This run uses the ASAP7 PDK with modified .lib files. The gates' delay, capacitance and power values were changed, so the results differ from those of the original ASAP7. The other PDK files (.lef, .gds, wire RC) are unchanged.

--- src/rtl/alu_ctrl.sv ---
// alu_ctrl: sequencer in front of an 8-bit combinational alu.
// Owns the accumulator and accepts one instruction per valid/ready handshake.
// It drives the alu inputs and holds them for SETTLE cycles.
// It then writes alu_out back into the accumulator and pulses done.
module alu_ctrl #(
    parameter int WIDTH  = 8,
    parameter int SETTLE = 1
) (
    input  logic             clk,
    input  logic             rst,
    input  logic             in_valid,
    output logic             in_ready,
    input  logic [2:0]       in_op,
    input  logic [WIDTH-1:0] in_data,
    output logic [WIDTH-1:0] alu_accum,
    output logic [WIDTH-1:0] alu_data,
    output logic [2:0]       alu_opcode,
    input  logic [WIDTH-1:0] alu_out,
    output logic [WIDTH-1:0] acc,
    output logic             zero,
    output logic             done,
    output logic             busy
);

    // Settle counter only needs to hold SETTLE-1; keep at least one bit.
    localparam int             CW       = (SETTLE > 1) ? $clog2(SETTLE) : 1;
    localparam logic [CW-1:0]  CNT_INIT = CW'(SETTLE - 1);
    localparam logic [2:0]     OP_ACC   = 3'b110;

    typedef enum logic [1:0] {
        S_IDLE = 2'd0,
        S_EXEC = 2'd1,
        S_WB   = 2'd2
    } state_t;

    state_t           r_state;
    state_t           w_state_next;
    logic [CW-1:0]    r_cnt;
    logic [WIDTH-1:0] r_acc;
    logic             r_zero;
    logic [WIDTH-1:0] r_data;
    logic [2:0]       r_opcode;
    logic             r_done;
    logic             w_accept;

    assign w_accept = in_valid & in_ready;

    // State register; reset aborts any instruction in flight.
    always_ff @(posedge clk) begin
        if (rst) begin
            r_state <= S_IDLE;
        end else begin
            r_state <= w_state_next;
        end
    end

    // Next-state logic: IDLE -> EXEC on handshake, EXEC for SETTLE cycles, then one WB cycle.
    always_comb begin
        w_state_next = r_state;
        case (r_state)
            S_IDLE:  if (w_accept) w_state_next = S_EXEC;
            S_EXEC:  if (r_cnt == '0) w_state_next = S_WB;
            S_WB:    w_state_next = S_IDLE;
            default: w_state_next = S_IDLE;
        endcase
    end

    // Handshake and status outputs depend on state only (plus reset), never on in_valid.
    always_comb begin
        in_ready = (r_state == S_IDLE) & ~rst;
        busy     = (r_state != S_IDLE);
    end

    // Datapath: latch the instruction on accept, count the settle time, write back in WB.
    always_ff @(posedge clk) begin
        if (rst) begin
            r_acc    <= '0;
            r_zero   <= 1'b1;
            r_data   <= '0;
            r_opcode <= OP_ACC;
            r_done   <= 1'b0;
            r_cnt    <= '0;
        end else begin
            r_done <= 1'b0;
            case (r_state)
                S_IDLE: begin
                    if (w_accept) begin
                        r_opcode <= in_op;
                        r_data   <= in_data;
                        r_cnt    <= CNT_INIT;
                    end
                end
                S_EXEC: begin
                    if (r_cnt != '0) r_cnt <= r_cnt - 1'b1;
                end
                S_WB: begin
                    // zero is computed from the same value written to acc, so it is never stale.
                    r_acc  <= alu_out;
                    r_zero <= (alu_out == '0);
                    r_done <= 1'b1;
                end
                default: ;
            endcase
        end
    end

    assign acc        = r_acc;
    assign alu_accum  = r_acc;
    assign zero       = r_zero;
    assign alu_data   = r_data;
    assign alu_opcode = r_opcode;
    assign done       = r_done;

endmodule

--- config.mk ---
export PLATFORM = asap7
export DESIGN_NAME = alu_ctrl
export DESIGN_NICKNAME = d
export VERILOG_FILES = /design/src/rtl/alu_ctrl.sv
export SDC_FILE = /design/constraint.sdc
export NUM_CORES = 1
export LEC_CHECK = 0
export ABC_AREA = 0
export BC_NLDM_LIB_FILES = /design/modified/asap7sc7p5t_AO_RVT_FF_nldm_211120.lib /design/modified/asap7sc7p5t_INVBUF_RVT_FF_nldm_220122.lib /design/modified/asap7sc7p5t_OA_RVT_FF_nldm_211120.lib /design/modified/asap7sc7p5t_SIMPLE_RVT_FF_nldm_211120.lib /design/modified/asap7sc7p5t_SEQ_RVT_FF_nldm_220123.lib
export BUFFER_PORTS_ARGS = -buffer_cell BUFx2_ASAP7_75t_R
export CAP_MARGIN = 10
export CORE_MARGIN = 0.5
export CORE_UTILIZATION = 50
export CORNER = BC
export DETAILED_ROUTE_END_ITERATION = 12
export GPL_ROUTABILITY_DRIVEN = 0
export GPL_TIMING_DRIVEN = 0
export PLACE_DENSITY = 0.84
export SYNTH_ARGS = -nofsm -noshare
export SYNTH_HDL_FRONTEND = slang
export SYNTH_SLANG_ARGS = --single-unit
--- constraint.sdc ---
# times in ps, capacitances in fF
create_clock -name clk -period 300 [get_ports clk]
set_input_delay 45 -clock clk [delete_from_list [all_inputs] [get_ports clk]]
set_output_delay 45 -clock clk [all_outputs]
set_load 1 [all_outputs]
--- asap7_excerpts/config.mk ---
# From asap7/config.mk (excerpt)
# The design's config.mk overrides what is set with ?=.
export DONT_USE_CELLS          = *x1p*_ASAP7* *xp*_ASAP7*
export DONT_USE_CELLS          += SDF* ICG*
export MIN_ROUTING_LAYER       ?= M2
export MIN_CLK_ROUTING_LAYER   ?= M4
export MAX_ROUTING_LAYER       ?= M7
--- asap7_excerpts/tech.lef ---
# From asap7/lef/asap7_tech_1x_201209.lef (excerpt)
LAYER M2
  TYPE ROUTING ;
  DIRECTION HORIZONTAL ;
  WIDTH 0.018 ;
  PITCH 0.045 0.036 ;
END M2
LAYER M3
  TYPE ROUTING ;
  DIRECTION VERTICAL ;
  PITCH 0.036 ;
  WIDTH 0.018 ;
END M3
LAYER M4
  TYPE ROUTING ;
  DIRECTION HORIZONTAL ;
  PITCH 0.048 ;
  WIDTH 0.024 ;
END M4
LAYER M5
  TYPE ROUTING ;
  DIRECTION VERTICAL ;
  PITCH 0.048 ;
  WIDTH 0.024 ;
END M5
LAYER M6
  TYPE ROUTING ;
  DIRECTION HORIZONTAL ;
  PITCH 0.064 ;
  WIDTH 0.032 ;
END M6
LAYER M7
  TYPE ROUTING ;
  DIRECTION VERTICAL ;
  PITCH 0.064 ;
  WIDTH 0.032 ;
  TYPE ROUTING ;
  DIRECTION VERTICAL ;
END M7
# From asap7/lef/asap7sc7p5t_28_R_1x_220121a.lef (excerpt)
SITE asap7sc7p5t
  CLASS CORE ;
  SIZE 0.054 BY 0.270 ;
END asap7sc7p5t
--- asap7_excerpts/setRC.tcl ---
# From asap7/setRC.tcl (excerpt)
# Resistance in kohm and capacitance in fF, per um of wire. Final timing uses extracted values instead.
set_layer_rc -layer M2 -resistance 4.62311E-02 -capacitance 1.84542E-01
set_layer_rc -layer M3 -resistance 3.63251E-02 -capacitance 1.53955E-01
set_layer_rc -layer M4 -resistance 2.03083E-02 -capacitance 1.89434E-01
set_layer_rc -layer M5 -resistance 1.93005E-02 -capacitance 1.71593E-01
set_layer_rc -layer M6 -resistance 1.18619E-02 -capacitance 1.76146E-01
set_layer_rc -layer M7 -resistance 1.25311E-02 -capacitance 1.47030E-01
set_wire_rc -signal -resistance 3.23151E-02 -capacitance 1.73323E-01
set_wire_rc -clock -resistance 5.13971E-02 -capacitance 1.44549E-01
--- asap7_excerpts/modified/cells.lib ---
/* Modified .lib (not the original ASAP7 values) */
/* Excerpt of the modified library that the flow read. Cells: for some kinds of gate, the type with
   the most instances after synthesis of the first run. Some cells of the worst setup path after
   synthesis of the first run are included. Some of that path's arcs have their delay table, with
   only the index points near the path's slews and loads. The other tables are samples, cut to their
   first index points. All files have the units and conditions of the first. Other cells, attributes
   and tables are omitted. */
/* /design/modified/asap7sc7p5t_AO_RVT_FF_nldm_211120.lib (modified) */
library (asap7sc7p5t_AO_RVT_FF_nldm_211120) {
  delay_model : table_lookup;
  capacitive_load_unit (1,ff);
  leakage_power_unit : "1pW";
  time_unit : "1ps";
  voltage_unit : "1V";
  input_threshold_pct_fall : 50;
  input_threshold_pct_rise : 50;
  nom_voltage : 0.77;
  output_threshold_pct_fall : 50;
  output_threshold_pct_rise : 50;
  slew_lower_threshold_pct_fall : 10;
  slew_lower_threshold_pct_rise : 10;
  slew_upper_threshold_pct_fall : 90;
  slew_upper_threshold_pct_rise : 90;
  lu_table_template (delay_template_7x7_x1) {
    variable_1 : input_net_transition;
    variable_2 : total_output_net_capacitance;
  }
  cell (AO21x2_ASAP7_75t_R) {
    area : 0.10206;
    leakage_power () {
      value : 124.999;
    }
    pin (Y) {
      direction : output;
      function : "(A1 * A2) + (B)";
      max_capacitance : 92.16;
      timing () {
        related_pin : "A2";
        timing_sense : positive_unate;
        timing_type : combinational;
        cell_rise (delay_template_7x7_x1) {
          index_1 ("5, 10, 20");
          index_2 ("1.44, 2.88");
          values ( \
            "18.9885, 22.1809", \
            "20.8854, 24.0274", \
            "24.1642, 27.3396" \
          );
        }
      }
    }
    pin (A1) {
      direction : input;
      capacitance : 0.71258;
    }
    pin (A2) {
      direction : input;
      capacitance : 0.730892;
    }
    pin (B) {
      direction : input;
      capacitance : 0.731183;
    }
  }
}
/* /design/modified/asap7sc7p5t_INVBUF_RVT_FF_nldm_220122.lib (modified) */
library (asap7sc7p5t_INVBUF_RVT_FF_nldm_211120) {
  lu_table_template (delay_template_7x7_x1) {
    variable_1 : input_net_transition;
    variable_2 : total_output_net_capacitance;
  }
  power_lut_template (power_template_7x7_x1) {
    variable_1 : input_transition_time;
    variable_2 : total_output_net_capacitance;
  }
  cell (BUFx2_ASAP7_75t_R) {
    area : 0.0729;
    leakage_power () {
      value : 82.6297;
    }
    pin (Y) {
      direction : output;
      function : "A";
      max_capacitance : 92.16;
    }
    pin (A) {
      direction : input;
      capacitance : 0.490486;
    }
  }
  cell (BUFx6f_ASAP7_75t_R) {
    area : 0.1458;
    pin (Y) {
      direction : output;
      function : "A";
      max_capacitance : 184.32;
      timing () {
        related_pin : "A";
        timing_sense : positive_unate;
        timing_type : combinational;
        cell_rise (delay_template_7x7_x1) {
          index_1 ("10, 20");
          index_2 ("2.88, 5.76, 11.52");
          values ( \
            "11.2246, 12.7119, 15.2744", \
            "13.4556, 14.9601, 17.5337" \
          );
        }
      }
    }
    pin (A) {
      direction : input;
      capacitance : 1.13319;
    }
  }
  cell (INVx1_ASAP7_75t_R) {
    area : 0.04374;
    leakage_power () {
      value : 26.4191;
    }
    pin (Y) {
      direction : output;
      function : "!A";
      max_capacitance : 46.08;
      timing () {
        related_pin : "A";
        timing_sense : negative_unate;
        timing_type : combinational;
        cell_rise (delay_template_7x7_x1) {
          index_1 ("5, 10");
          index_2 ("0.72, 1.44");
          values ( \
            "7.10432, 9.80565", \
            "9.12604, 12.1059" \
          );
        }
      }
      internal_power () {
        related_pin : "A";
        rise_power (power_template_7x7_x1) {
          index_1 ("5, 10");
          index_2 ("0.72, 1.44");
          values ( \
            "0.113963, 0.117372", \
            "0.109727, 0.111778" \
          );
        }
      }
    }
    pin (A) {
      direction : input;
      capacitance : 0.711065;
    }
  }
}
/* /design/modified/asap7sc7p5t_OA_RVT_FF_nldm_211120.lib (modified) */
library (asap7sc7p5t_OA_RVT_FF_nldm_211120) {
  lu_table_template (delay_template_7x7_x1) {
    variable_1 : input_net_transition;
    variable_2 : total_output_net_capacitance;
  }
  power_lut_template (power_template_7x7_x1) {
    variable_1 : input_transition_time;
    variable_2 : total_output_net_capacitance;
  }
  cell (OA211x2_ASAP7_75t_R) {
    area : 0.11664;
    leakage_power () {
      value : 72.5142;
    }
    pin (Y) {
      direction : output;
      function : "(A1 * B * C) + (A2 * B * C)";
      max_capacitance : 92.16;
      timing () {
        related_pin : "A1";
        timing_sense : positive_unate;
        timing_type : combinational;
        cell_rise (delay_template_7x7_x1) {
          index_1 ("5, 10, 20");
          index_2 ("1.44, 2.88, 5.76");
          values ( \
            "17.8103, 20.464, 24.847", \
            "19.1164, 21.6821, 26.0861", \
            "21.6311, 24.2591, 28.6466" \
          );
        }
      }
      internal_power () {
        related_pin : "C";
        when : "(!A1 * A2 * B)";
        rise_power (power_template_7x7_x1) {
          index_1 ("5, 10, 20");
          index_2 ("1.44, 2.88");
          values ( \
            "0.275733, 0.282941", \
            "0.273176, 0.28014", \
            "0.270002, 0.275886" \
          );
        }
      }
    }
    pin (A1) {
      direction : input;
      capacitance : 0.481638;
    }
    pin (A2) {
      direction : input;
      capacitance : 0.507673;
    }
    pin (B) {
      direction : input;
      capacitance : 0.388945;
    }
    pin (C) {
      direction : input;
      capacitance : 0.398062;
    }
  }
}
/* /design/modified/asap7sc7p5t_SIMPLE_RVT_FF_nldm_211120.lib (modified) */
library (asap7sc7p5t_SIMPLE_RVT_FF_nldm_250407) {
  lu_table_template (delay_template_7x7) {
    variable_1 : input_net_transition;
    variable_2 : total_output_net_capacitance;
  }
  cell (AND3x1_ASAP7_75t_R) {
    area : 0.08748;
    cell_leakage_power : 65.1271;
    leakage_power () {
      value : 65.1271;
    }
    pin (Y) {
      direction : output;
      function : "(A * B * C)";
      max_capacitance : 46.08;
    }
    pin (A) {
      direction : input;
      capacitance : 0.757854;
    }
    pin (B) {
      direction : input;
      capacitance : 0.710439;
    }
    pin (C) {
      direction : input;
      capacitance : 0.748684;
    }
  }
  cell (AND4x1_ASAP7_75t_R) {
    area : 0.10206;
    pin (Y) {
      direction : output;
      function : "(A * B * C * D)";
      max_capacitance : 46.08;
      timing () {
        related_pin : "A";
        timing_sense : positive_unate;
        timing_type : combinational;
        cell_rise (delay_template_7x7) {
          index_1 ("40, 80");
          index_2 ("1.44, 2.88, 5.76");
          values ( \
            "24.7735, 28.9369, 36.1178", \
            "29.3981, 33.4779, 40.65" \
          );
        }
      }
    }
    pin (A) {
      direction : input;
      capacitance : 0.762804;
    }
    pin (B) {
      direction : input;
      capacitance : 0.712076;
    }
    pin (C) {
      direction : input;
      capacitance : 0.710049;
    }
    pin (D) {
      direction : input;
      capacitance : 0.730865;
    }
  }
  cell (NAND3x1_ASAP7_75t_R) {
    area : 0.16038;
    cell_leakage_power : 115.713;
    leakage_power () {
      value : 115.713;
    }
    pin (Y) {
      direction : output;
      function : "(!A) + (!B) + (!C)";
      max_capacitance : 46.08;
      timing () {
        related_pin : "A";
        timing_sense : negative_unate;
        timing_type : combinational;
        cell_rise (delay_template_7x7) {
          index_1 ("5, 10, 20");
          index_2 ("0.72, 1.44");
          values ( \
            "6.06017, 7.89373", \
            "7.41964, 9.20916", \
            "9.51312, 11.7869" \
          );
        }
      }
    }
    pin (A) {
      direction : input;
      capacitance : 1.27861;
    }
    pin (B) {
      direction : input;
      capacitance : 1.24376;
    }
    pin (C) {
      direction : input;
      capacitance : 1.20007;
    }
  }
  cell (NOR2x1_ASAP7_75t_R) {
    area : 0.08748;
    cell_leakage_power : 27.5237;
    leakage_power () {
      value : 27.5237;
    }
    pin (Y) {
      direction : output;
      function : "(!A * !B)";
      max_capacitance : 46.08;
      timing () {
        related_pin : "A";
        timing_sense : negative_unate;
        timing_type : combinational;
        cell_rise (delay_template_7x7) {
          index_1 ("5, 10");
          index_2 ("0.72, 1.44, 2.88");
          values ( \
            "6.79579, 8.68784, 12.3885", \
            "8.01646, 9.9689, 13.688" \
          );
        }
      }
    }
    pin (A) {
      direction : input;
      capacitance : 1.01318;
    }
    pin (B) {
      direction : input;
      capacitance : 1.0269;
    }
  }
  cell (OR3x1_ASAP7_75t_R) {
    area : 0.08748;
    cell_leakage_power : 42.956;
    leakage_power () {
      value : 42.956;
    }
    pin (Y) {
      direction : output;
      function : "(A) + (B) + (C)";
      max_capacitance : 46.08;
      timing () {
        related_pin : "A";
        timing_sense : positive_unate;
        timing_type : combinational;
        cell_rise (delay_template_7x7) {
          index_1 ("5, 10");
          index_2 ("0.72, 1.44");
          values ( \
            "9.08683, 10.9802", \
            "10.3669, 12.2626" \
          );
        }
      }
    }
    pin (A) {
      direction : input;
      capacitance : 0.764823;
    }
    pin (B) {
      direction : input;
      capacitance : 0.717429;
    }
    pin (C) {
      direction : input;
      capacitance : 0.756134;
    }
  }
}
/* /design/modified/asap7sc7p5t_SEQ_RVT_FF_nldm_220123.lib (modified) */
library (asap7sc7p5t_SEQ_RVT_FF_nldm_220123) {
  lu_table_template (delay_template_7x7) {
    variable_1 : input_net_transition;
    variable_2 : total_output_net_capacitance;
  }
  power_lut_template (passive_power_template_7x1) {
    variable_1 : input_transition_time;
  }
  cell (DFFHQNx1_ASAP7_75t_R) {
    area : 0.2916;
    leakage_power () {
      value : 108.503;
    }
    pin (QN) {
      direction : output;
      function : "IQN";
      max_capacitance : 46.08;
      timing () {
        related_pin : "CLK";
        timing_sense : non_unate;
        timing_type : rising_edge;
        cell_rise (delay_template_7x7) {
          index_1 ("5, 10");
          index_2 ("1.44, 2.88, 5.76");
          values ( \
            "54.5167, 62.5234, 75.9248", \
            "56.7704, 64.7861, 78.2177" \
          );
        }
      }
    }
    pin (CLK) {
      direction : input;
      capacitance : 0.51679;
      internal_power () {
        when : "(!D * !QN)";
        fall_power (passive_power_template_7x1) {
          index_1 ("5, 10");
          values ( \
            "0.781034, 0.774729" \
          );
        }
      }
    }
    pin (D) {
      direction : input;
      capacitance : 0.615136;
    }
    ff (IQN,IQNN) {
      clocked_on : "CLK";
      next_state : "!D";
    }
  }
}
The following results are with the modified .lib, not the original.
* Word-level counts from Yosys, hierarchy flattened *
Index checks and enable logic that the tools add are counted.
W data, S select, Z words.

word-level totals
  register bits after elaboration = 24
  input port bits = 22
  output and inout port bits = 31
  logic and storage cells = 29

operators by class
  add/sub/neg operators = 1
  eq/ne operators = 4
  muxes and demuxes = 7
  bitwise logic cells = 3
  reductions and logical operators = 7

operators by type and width
  cell                   number
  $logic_not A8 Y1       1
  $reduce_and A2 Y1      3
  $mux W2                2
  $ne A2 B2 Y1 const B   2
  $pmux W2 S2            1
  $reduce_bool A2 Y1     2
  $mux W1                3
  $and A1 B1 Y1          2
  $eq A2 B1 Y1 const B   1
  $eq A2 B2 Y1 const B   1
  $logic_not A2 Y1       1
  $pmux W1 S2            1
  $not A1 Y1             1
  $sub A1 B1 Y1 const B  1

* Longest topological paths before layout *
Gate-level depths: netlist of the first run.

  depth in word-level cells = 5
  gate-level depth with buffers = 5
  gate-level depth less buffers = 3

* Worst setup path before layout of the first run *
OpenSTA, ideal clock, no wires.

  path kind = flip-flop to flip-flop
  start = register r_state[1]
  end = register r_data[0], in the netlist alu_data[0]
  setup time = 22.3 ps
  arrival = 128.5 ps
  required time = 277.7 ps
  path slack = 149.2 ps
  cell stages (with the launch flop) = 4
  buffers on the path = 1
  clock period less this slack = 150.8 ps
  cells stage by stage = DFFHQNx1 AND4x1 BUFx6f AO21x2

on the way
  word-level cells in the longest chain between the ends = 4

ends and longest elaborated chain
  what                                    RTL line  RTL
  from (decl)                             36        state_t r_state;
  from (signal assigned)                  53        r_state <= w_state_next;
  $logic_not A2 Y1 (*)                    70, 85
  $and A1 B1 Y1                           70        in_ready = (r_state == S_IDLE) & ~rst;
  $and A1 B1 Y1                           46        assign w_accept = in_valid & in_ready;
  $reduce_and A2 Y1 (no source line) (*)  n/a
  to (signal assigned)                    89        r_data <= in_data;
  to (decl)                               41        logic [WIDTH-1:0] r_data;

Every way passes the cells marked *; elsewhere a longest branch is shown, timed or not.
A chain may end at the register's enable or synchronous reset.

* Final worst setup path of the first run *
  start = register r_state[1]
  end = output port in_ready

on the way
  word-level cells in the longest chain between the ends = 2

ends and longest elaborated chain
  what              RTL line  RTL
  $logic_not A2 Y1  70
  $and A1 B1 Y1     70
  to (decl)         12        output logic in_ready,

No other way between the ends.

* The excerpt's cells in the synthesized netlist of the first run *
cells by type
  cell type        number  area (um^2)
  INVx1            25      1.094
  DFFHQNx1         23      6.707
  OA211x2          19      2.216
  BUFx2            11      0.802
  OR3x1            8       0.700
  AO21x2           7       0.714
  BUFx6f           3       0.437
  AND3x1           2       0.175
  NAND3x1          1       0.160
  AND4x1           1       0.102
  NOR2x1           1       0.087
  other types (7)  13      1.239
  all cells        114     14.434

* Worst setup path after synthesis of the first run, arc by arc *
OpenSTA, ideal clock, no wires.

start of the path
  path kind = flip-flop to flip-flop
  clock arrival at the launching flip-flop = 0.0 ps

arcs
  cell type  arc        edge in and out  input slew (ps)  fanout  load (fF)  cell delay (ps)
  DFFHQNx1   CLK to QN  rise to rise     0.0              4       3.85       64.8
  AND4x1     A to Y     rise to rise     46.1             3       2.59       28.8
  BUFx6f     A to Y     rise to rise     18.5             10      8.24       15.7
  AO21x2     A2 to Y    rise to rise     10.4             1       0.62       19.2

at the end point
  arrival = 128.5 ps
  required time = 277.7 ps
  path slack = 149.2 ps

The following results are with the modified .lib, not the original.
==> results.sh, run 1 <==
export IMPL_end_kind="primary output"
export IMPL_clkTransAtPathRegs_ps=24
export IMPL_vias_per_cell=5.702
export IMPL_fmax_ghz=4.983
export IMPL_p_leak_nw=10.52
export IMPL_rsz0062_at_grt="no"
export IMPL_crit_chain="NAND2x2, BUFx6f, NOR2x1, BUFx2"
export IMPL_grt_max_degree=13
export IMPL_crit_arrival_ps=156
export IMPL_dp_hpwl_um=213.3
export IMPL_dp_cells=204
export IMPL_ant_nets=0
export IMPL_cts_buffer_depth=2
export IMPL_io_buffer_count=52
export IMPL_cp_slowest_cell="DFFHQNx1"
export IMPL_drive_gt1_frac=0.5941
export IMPL_vias=1186
export IMPL_finalHoldViolCount=0
export IMPL_power_per_cell_area_nw_per_um2=11320
export IMPL_p_total_mw=0.2225
export IMPL_nNetsFinal=193
export IMPL_status="complete, no violations"
export IMPL_grt_overflow=0
export IMPL_ys_warnings_count=1
export IMPL_drtIter0Drc=40
export IMPL_path_buf_inv=2
export IMPL_grt_usage=0.08189
export IMPL_die_area_um2=40.60
export IMPL_min_period_over_period=0.6689
export IMPL_grt_pass1_wl_um=454
export IMPL_post_layout_nonfiller_instances=208
export IMPL_cts_buffers_inserted=3
export IMPL_min_path_type="in -> reg"
export IMPL_peakVddDrop_v=0.005950
export IMPL_hold_ws_ps=22.10
export IMPL_rows=19
export IMPL_critPathKind="reg -> out"
export IMPL_required_ps=255
export IMPL_p_sw_mw=0.05610
export IMPL_fin_ws_ps=99.33
export IMPL_fin_setup_tns_ps=0
export IMPL_power_frac_comb=0.181
export IMPL_synthesis_area_um2=14.43
export IMPL_postCtsSetupRepairBufs=0
export IMPL_worstPathMaxFanout=10
export IMPL_drcViolationCount=0
export IMPL_io_pins=53
export IMPL_critPathTopFamily="flip-flops"
export IMPL_grt_pass1_vias=1241
export IMPL_p_int_mw=0.1664
export IMPL_synth_seq_area_share=0.4646
export IMPL_cts_max_level=1
export IMPL_die_h_um=6.372
export IMPL_synth_seq_cells=23
export IMPL_synth_distinct_cells=18
export IMPL_diodes=0
export IMPL_n_fill_cell=156
export IMPL_worstMarginPinSlew_ps=49.37
export IMPL_ctsResizeCount=0
export IMPL_syn_nets=136
export IMPL_start_util=0.5317
export IMPL_cts_hold_buf=0
export IMPL_cap_violations=0
export IMPL_die_x_um=6.372
export IMPL_power_switching_share=0.2522
export IMPL_coreArea_um2=27.15
export IMPL_cts_tree="done"
export IMPL_setup_viol=0
export IMPL_finalCriticalPeriod_ps=200.7
export IMPL_fin_skew_ps=2.453
export IMPL_p_clk_frac=0.215
export IMPL_area_growth_syn_to_layout_pct=36.16
export IMPL_cts_root_buffer="BUFx2"
export IMPL_async_flop_share=0
export IMPL_synth_avg_cell_area_um2=0.1266
export IMPL_routed_wl_um=264
export IMPL_slew_viol_final=0
export IMPL_start_kind="register"
export IMPL_wire_per_inst_um=1.269
export IMPL_syn_instance_count=114
export IMPL_clkSinkCount=23
export IMPL_pre_cts_slack_ps=138.4
export IMPL_slew_headroom=0.8457
export IMPL_clk_latency_ps=30
export IMPL_first_pass_iters=4
export IMPL_synth_ff_type="DFFHQNx1"
export IMPL_slowest_delay_ps=73
export IMPL_seq_power_share=0.604
worst min-delay path, delay by kind of cell:
kind	cells	cell delay [ps]
AOI/OAI and AO/OA	1	10
buffers and inverters	2	17
layout by cell type, fill, tap and decap left out, drive strengths merged:
cell    netlist  routed
NAND3         1       1
NOR2          1       1
OA211        19      19
OR4           3       3
DFFHQN       23      23
AND2          1       1
AND3          2       2
NAND2         1       1
OR3           8       8
AOI21         2       2
AO21         10      10
AND4          1       1
BUF          15      71
INV          27      27
sequential cells by signal (all words and copies together) (netlist names):
| name | cells |
|---|---|
| acc | 8 |
| alu_data | 8 |
| alu_opcode | 3 |
| r_state | 2 |
| done | 1 |
| zero | 1 |
path summary, 6_finish.rpt:
| check | end | startpoint | slack (ps) | cells past startpoint |
|---|---|---|---|---|
| worst min register to register | done | r_state[0] | 59 | 2 |
| worst min-delay path | alu_opcode[2] | in_op[2] | 22 | 3 |
| worst max-delay path | in_ready | r_state[1] | 99 | 4 |
| worst max register to register | zero | r_state[1] | 148 | 3 |
Yosys cell counts, drive strengths merged, types with 2 or more instances:
cell type	n	share of area
BUF	15	0.092
AOI21	2	0.016
INV	27	0.084
DFFHQN	23	0.46
AO21	10	0.068
AND3	2	0.012
OR4	3	0.021
OA211	19	0.15
OR3	8	0.048
power by group through the flow:
| stage | registers, mW | logic (mW) | clock network (mW) |
|---|---|---|---|
| 2_1_floorplan | 0.139 | 0.0252 | 0 |
| 3_3_place_gp | 0.139 | 0.0396 | 0 |
| 3_5_place_dp | 0.139 | 0.0402 | 0 |
| 4_1_cts | 0.134 | 0.0404 | 0.0478 |
| 5_1_grt | 0.135 | 0.0424 | 0.0503 |
| 6_report | 0.134 | 0.0402 | 0.0479 |
per-stage QoR:
step                      area, um2    util
after floorplan               14.43       -
after global placement        19.33  0.7121
after detailed placement      19.33  0.7121
after CTS                     19.65  0.7240
after global routing          19.65  0.7240
final                         19.65  0.7240
cell type report:
| cell class | count | area, um2 | area share |
|---|---|---|---|
| sequential | 23 | 6.707 | 0.3412 |
| multi-input combinational | 49 | 5.190 | 0.2641 |
| timing repair buffer | 52 | 3.791 | 0.1929 |
| buffer | 15 | 1.327 | 0.06751 |
| inverter | 27 | 1.210 | 0.06157 |
| tap | 38 | 1.108 | 0.05638 |
| clock buffer | 4 | 0.3208 | 0.01632 |
layer usage:
layer / GRT usage / wire [um] / share of wire
M2: 0.1600 / 89 / 0.34
M3: 0.1694 / 128 / 0.48
M4: 0.02658 / 21 / 0.080
M5: 0.04627 / 25 / 0.095
M6: 0 / 0 / 0
M7: 0 / 0 / 0
cell families (layout without fill, tap and decap cells):
group                  Yosys count  in the layout  share of synthesized area
buffers and inverters           42             98                     0.1758
AOI/OAI and AO/OA               31             31                     0.2374
DFF                             23             23                     0.4646
and+or+nand+nor                 18             18                     0.1222
Note: power is estimated with default switching activity, not from simulation.
==> run 2: changes to the inputs <==
CORE_UTILIZATION = 42   (was 50)
PLACE_DENSITY = 0.76   (was 0.84)
clock period = 160 ps   (was 300 ps; I/O delays follow)
The following results are with the modified .lib, not the original.
==> run 2 against run 1 <==
Via count rose by 1.4%; flip-flop and latch count did not move; power rose by 90%; final cell count rose by 5.3%; critical path type unchanged; clock skew fell by 0.15 ps; die area rose by 16%; worst setup slack got worse by 96 ps; sequential power rose by 88%; global-route usage fell by 0.60 points; design area rose by 3.9%; largest cell class unchanged; largest power group unchanged; count of clock-buffer cells in the layout did not move; first-iteration DRC count fell by 85%.
==> results.sh, run 2 (synthesis gave the netlist of run 1 again) <==
export IMPL_status="complete, no violations"
export IMPL_cts_tree="done"
export IMPL_cts_buffers_inserted=3
export IMPL_worstMarginPinSlew_ps=36.99
export IMPL_io_pins=53
export IMPL_rsz0062_at_grt="yes"
export IMPL_layout_common_cells="66 x BUFx2, 25 x INVx1, 23 x DFFHQNx1"
export IMPL_setup_viol=0
export IMPL_wire_per_inst_um=1.279
export IMPL_worstPathMaxFanout=4
export IMPL_end_kind="primary output"
export IMPL_finalHoldViolCount=0
export IMPL_area_growth_syn_to_layout_pct=41.42
export IMPL_finalCriticalPeriod_ps=156.6
export IMPL_min_period_over_period=0.9787
export IMPL_cts_root_buffer="BUFx2"
export IMPL_worstRegToRegCells=5
export IMPL_p_leak_nw=11.12
export IMPL_slew_viol_final=0
export IMPL_grt_pass1_wl_um=480
export IMPL_wl_m4_um=26
export IMPL_first_pass_iters=2
export IMPL_hold_ws_ps=2.216
export IMPL_routed_wl_um=280
export IMPL_fin_skew_ps=2.299
export IMPL_drcViolationCount=0
export IMPL_critPathKind="reg -> out"
export IMPL_n_fill_cell=184
export IMPL_crit_arrival_ps=133
export IMPL_drtIter0Drc=6
export IMPL_start_util=0.4406
export IMPL_coreArea_um2=32.76
export IMPL_ant_nets=0
export IMPL_holdPathStages=3
export IMPL_final_common_cell="BUFx2"
export IMPL_grt_overflow=0
export IMPL_wl_m3_um=135
export IMPL_grt_max_degree=13
export IMPL_cts_max_level=1
export IMPL_start_kind="register"
export IMPL_cap_violations=0
export IMPL_min_path_type="in -> reg"
export IMPL_grt_pass1_vias=1237
export IMPL_rows=21
export IMPL_dp_hpwl_um=217.3
export IMPL_clkTransAtPathRegs_ps=24
export IMPL_pre_cts_slack_ps=3.811
export IMPL_dp_cells=208
export IMPL_required_ps=136
export IMPL_power_per_cell_area_nw_per_um2=20670
export IMPL_fmax_ghz=6.386
export IMPL_r2r_start="r_state[0]"
export IMPL_drive_gt1_frac=0.6158
export IMPL_clkSinkCount=23
export IMPL_vias=1203
export IMPL_slew_headroom=0.8844
export IMPL_diodes=0
export IMPL_peakVddDrop_v=0.009972
export IMPL_fin_ws_ps=3.404
export IMPL_die_h_um=6.862
export IMPL_post_layout_nonfiller_instances=219
export IMPL_min_to="alu_opcode[1]"
export IMPL_r2r_end="alu_data[1]"
export IMPL_die_x_um=6.862
export IMPL_wl_m2_um=113
export IMPL_nNetsFinal=200
export IMPL_clk_latency_ps=30
export IMPL_reg2reg_slack_ps=5
export IMPL_min_from="in_op[1]"
export IMPL_vias_per_cell=5.493
export IMPL_die_area_um2=47.09
export IMPL_grt_usage=0.07590
export IMPL_io_buffer_count=52
export IMPL_cts_buffer_depth=2
[run 2: changes by cell type in the layout (fill, tap and decap cells not counted), sizes merged]
cell  previous run  this run
BUF             71        78
[run 2: worst max path at each step]
stage	slack [ps]	from	cells after the start	endpoint
6_report	3	r_state[0]	4	in_ready
5_1_grt	-2	r_state[0]	4	in_ready
4_1_cts	-5	r_state[0]	5	in_ready
3_5_place_dp	4	r_state[1]	3	alu_data[7]
3_3_place_gp	4	r_state[1]	3	alu_data[5]
2_1_floorplan	9	r_state[1]	3	alu_data[0]
[run 2: worst max-delay path: stages, from the launching register on]
cell and delay, ps:
DFFHQNx1 59, BUFx6f 15, NAND2x2 9, NOR2x1 8, BUFx3 11
[run 2: per-layer routing]
layer | GRT usage | vias up | share of wire
M7 | 0 | - | 0
M6 | 0 | 0 | 0
M5 | 0.02634 | 0 | 0.021
M4 | 0.02775 | 18 | 0.093
M3 | 0.1523 | 75 | 0.48
M2 | 0.1649 | 616 | 0.40
M1 | - | 494 | -
[run 2: final cells by class]
type	count	area [um2]	share of cell area
Tap cell	42	1.225	0.06000
Buffer	14	1.181	0.05786
Inverter	27	1.225	0.06000
Sequential cell	23	6.707	0.3286
Clock buffer	4	0.3208	0.01571
Timing Repair Buffer	60	4.549	0.2229
Multi-Input combinational cell	49	5.205	0.2550
[run 2: metrics by stage]
step / instance area (um2) / TNS [ps] / utilization / power, mW
2_1_floorplan: 14.43 / 0 / - / 0.3083
3_3_place_gp: 19.45 / 0 / 0.5937 / 0.3357
3_5_place_dp: 19.45 / 0 / 0.5937 / 0.3368
4_1_cts: 20.28 / -6.067 / 0.6190 / 0.4248
5_1_grt: 20.41 / -1.509 / 0.6231 / 0.4344
6_report: 20.41 / 0 / 0.6231 / 0.4219
[run 2: repair_timing]
item | 4_1_cts | 5_1_grt
setup endpoints to repair | 2 | 12
pin swaps | 1 | 1
resized for setup | 3 | 2
setup buffers | 5 | 2
endpoints found under the hold margin | 0 | 1
hold buffers | 0 | 1
[run 2: power breakdown]
part / switching, mW / internal (mW)
logic: 0.0403 / 0.0402
registers: 0.00419 / 0.248
clock network: 0.0616 / 0.0279
total: 0.106 / 0.316
==> run 3: changes to the inputs <==
CORE_UTILIZATION = 44   (was 42)
CTS_BUF_LIST = BUFx8_ASAP7_75t_R   (was not set)
PLACE_DENSITY = 0.79   (was 0.76)
The following results are with the modified .lib, not the original.
==> run 3 against run 2 <==
Sequential power about the same; count of clock-buffer cells in the layout shrank 1; design area decreased by 0.86%; die area decreased by 3.9%; first-iteration DRC count grew to 4.5 times the previous value; clock power grew 40%; combinational power down 4.8%; critical path type is now reg -> reg.
==> results.sh, run 3 (synthesis gave the netlist of run 1 again) <==
export IMPL_area_growth_syn_to_layout_pct=40.20
export IMPL_vias=1154
export IMPL_slew_headroom=0.8853
export IMPL_fin_area_um2=20.24
export IMPL_start_util=0.4490
export IMPL_p_clk_frac=0.274
export IMPL_worstMarginPinSlew_ps=36.70
export IMPL_ant_nets=0
export IMPL_crit_chain="BUFx6f, BUFx3, AND4x1, BUFx6f, AO21x2"
export IMPL_first_pass_iters=2
export IMPL_rsz0062_at_grt="no"
export IMPL_finalCriticalPeriod_ps=157.8
export IMPL_grt_overflow=0
export IMPL_fmax_ghz=6.338
export IMPL_routed_wl_um=261
export IMPL_drive_gt1_frac=0.5954
export IMPL_dp_hpwl_um=203.8
export IMPL_fin_skew_ps=0.9614
export IMPL_cts_tree="done"
export IMPL_path_buf_inv=3
export IMPL_clkSinkCount=23
export IMPL_diodes=0
export IMPL_rows=21
export IMPL_final_common_cell="BUFx2"
export IMPL_die_area_um2=45.25
export IMPL_worstPathMaxFanout=10
export IMPL_critPathKind="reg -> reg"
export IMPL_fin_setup_tns_ps=0
export IMPL_p_sw_mw=0.1086
export IMPL_seq_power_share=0.558
export IMPL_post_layout_nonfiller_instances=215
export IMPL_p_leak_nw=11.01
export IMPL_nNetsFinal=196
export IMPL_dp_cells=208
export IMPL_die_h_um=6.727
export IMPL_cp_slowest_cell="DFFHQNx1"
export IMPL_slew_viol_final=0
export IMPL_power_switching_share=0.2380
export IMPL_drtIter0Drc=27
export IMPL_p_int_mw=0.3477
export IMPL_crit_arrival_ps=177
export IMPL_power_frac_comb=0.168
export IMPL_grt_usage=0.07441
export IMPL_power_per_cell_area_nw_per_um2=22550
export IMPL_clkTransAtPathRegs_ps=11
export IMPL_end_kind="register"
export IMPL_status="complete, no violations"
export IMPL_vias_per_cell=5.367
export IMPL_setup_viol=0
export IMPL_die_x_um=6.727
export IMPL_cap_violations=0
export IMPL_grt_pass1_wl_um=425
export IMPL_peakVddDrop_v=0.01187
export IMPL_io_buffer_count=52
export IMPL_clk_latency_ps=29
export IMPL_critPathTopFamily="flip-flops"
export IMPL_crit_top_cell="BUFx6f"
export IMPL_min_period_over_period=0.9862
export IMPL_required_ps=179
export IMPL_cts_buffers_inserted=3
export IMPL_finalHoldViolCount=0
export IMPL_cts_buffer_depth=2
export IMPL_place_area_um2=19.45
export IMPL_grt_pass1_vias=1140
export IMPL_cts_hold_buf=0
export IMPL_drcViolationCount=0
export IMPL_pre_cts_slack_ps=3.096
export IMPL_io_pins=53
export IMPL_min_path_type="in -> reg"
export IMPL_layout_common_cells="63 x BUFx2, 26 x INVx1, 23 x DFFHQNx1"
export IMPL_coreArea_um2=32.15
export IMPL_cts_root_buffer="BUFx8"
export IMPL_start_kind="register"
export IMPL_fin_ws_ps=2.210
export IMPL_wire_per_inst_um=1.214
export IMPL_cts_max_level=1
export IMPL_slowest_delay_ps=55
export IMPL_grt_max_degree=13
==> run 3: cell count changes in the layout (fill, tap and decap cells not counted) <==
cell,change
BUFx2,-3
AND4x2,-1
AND4x1,+1
BUFx8,+3
BUFx3,-3
INVx1,+1
BUFx6f,-1
BUFx4,-1
==> run 3: timing repair <==
item,in CTS,in global routing
setup buffers,4,0
pin swaps,1,0
setup endpoints to repair,2,2
gates resized for setup,0,1
gates cloned,0,0
==> run 3: routing by layer <==
layer / GRT usage / vias up / routed length, um
M7: 0 / - / 0
M6: 0 / 0 / 0
M5: 0.02897 / 0 / 8
M4: 0.04280 / 21 / 35
M3: 0.1389 / 77 / 115
M2: 0.1572 / 570 / 101
M1: - / 486 / -
==> run 3: per-stage QoR <==
step | hold slack, ps | util | total power [mW]
floorplan | 26.33 | - | 0.3083
global placement | 37.85 | 0.6050 | 0.3358
detailed placement | 38.52 | 0.6050 | 0.3363
CTS | 5.449 | 0.6336 | 0.4596
global route | 4.951 | 0.6295 | 0.4678
finish | 5.296 | 0.6295 | 0.4563
==> run 3: worst paths after layout <==
| check | from | to | slack (ps) | depth (start not counted) |
|---|---|---|---|---|
| setup / recovery | r_state[0] | alu_data[3] | 2 | 5 |
| hold / removal | in_data[6] | alu_data[6] | 5 | 2 |
| setup reg to reg | r_state[0] | alu_data[3] | 2 | 5 |
| hold reg to reg | alu_opcode[1] | alu_opcode[1] | 63 | 2 |
==> run 3: area by class of cell <==
class | count | area (um2)
plain buffers | 14 | 1.181
clock buffers | 3 | 0.5249
clock inverters | 1 | 0.04374
fillers | 175 | 11.91
inverters | 27 | 1.225
multi-input cells | 49 | 5.190
flip-flops and latches | 23 | 6.707
well taps | 42 | 1.225
repair buffers | 56 | 4.141
==> run 3: power by group through the flow <==
stage	clock network, mW	logic [mW]	registers, mW
after global routing	0.132	0.0806	0.255
after CTS	0.127	0.0784	0.255
after global placement	0	0.0744	0.261
final	0.125	0.0766	0.254
after floorplan	0	0.0473	0.261
after detailed placement	0	0.0749	0.261
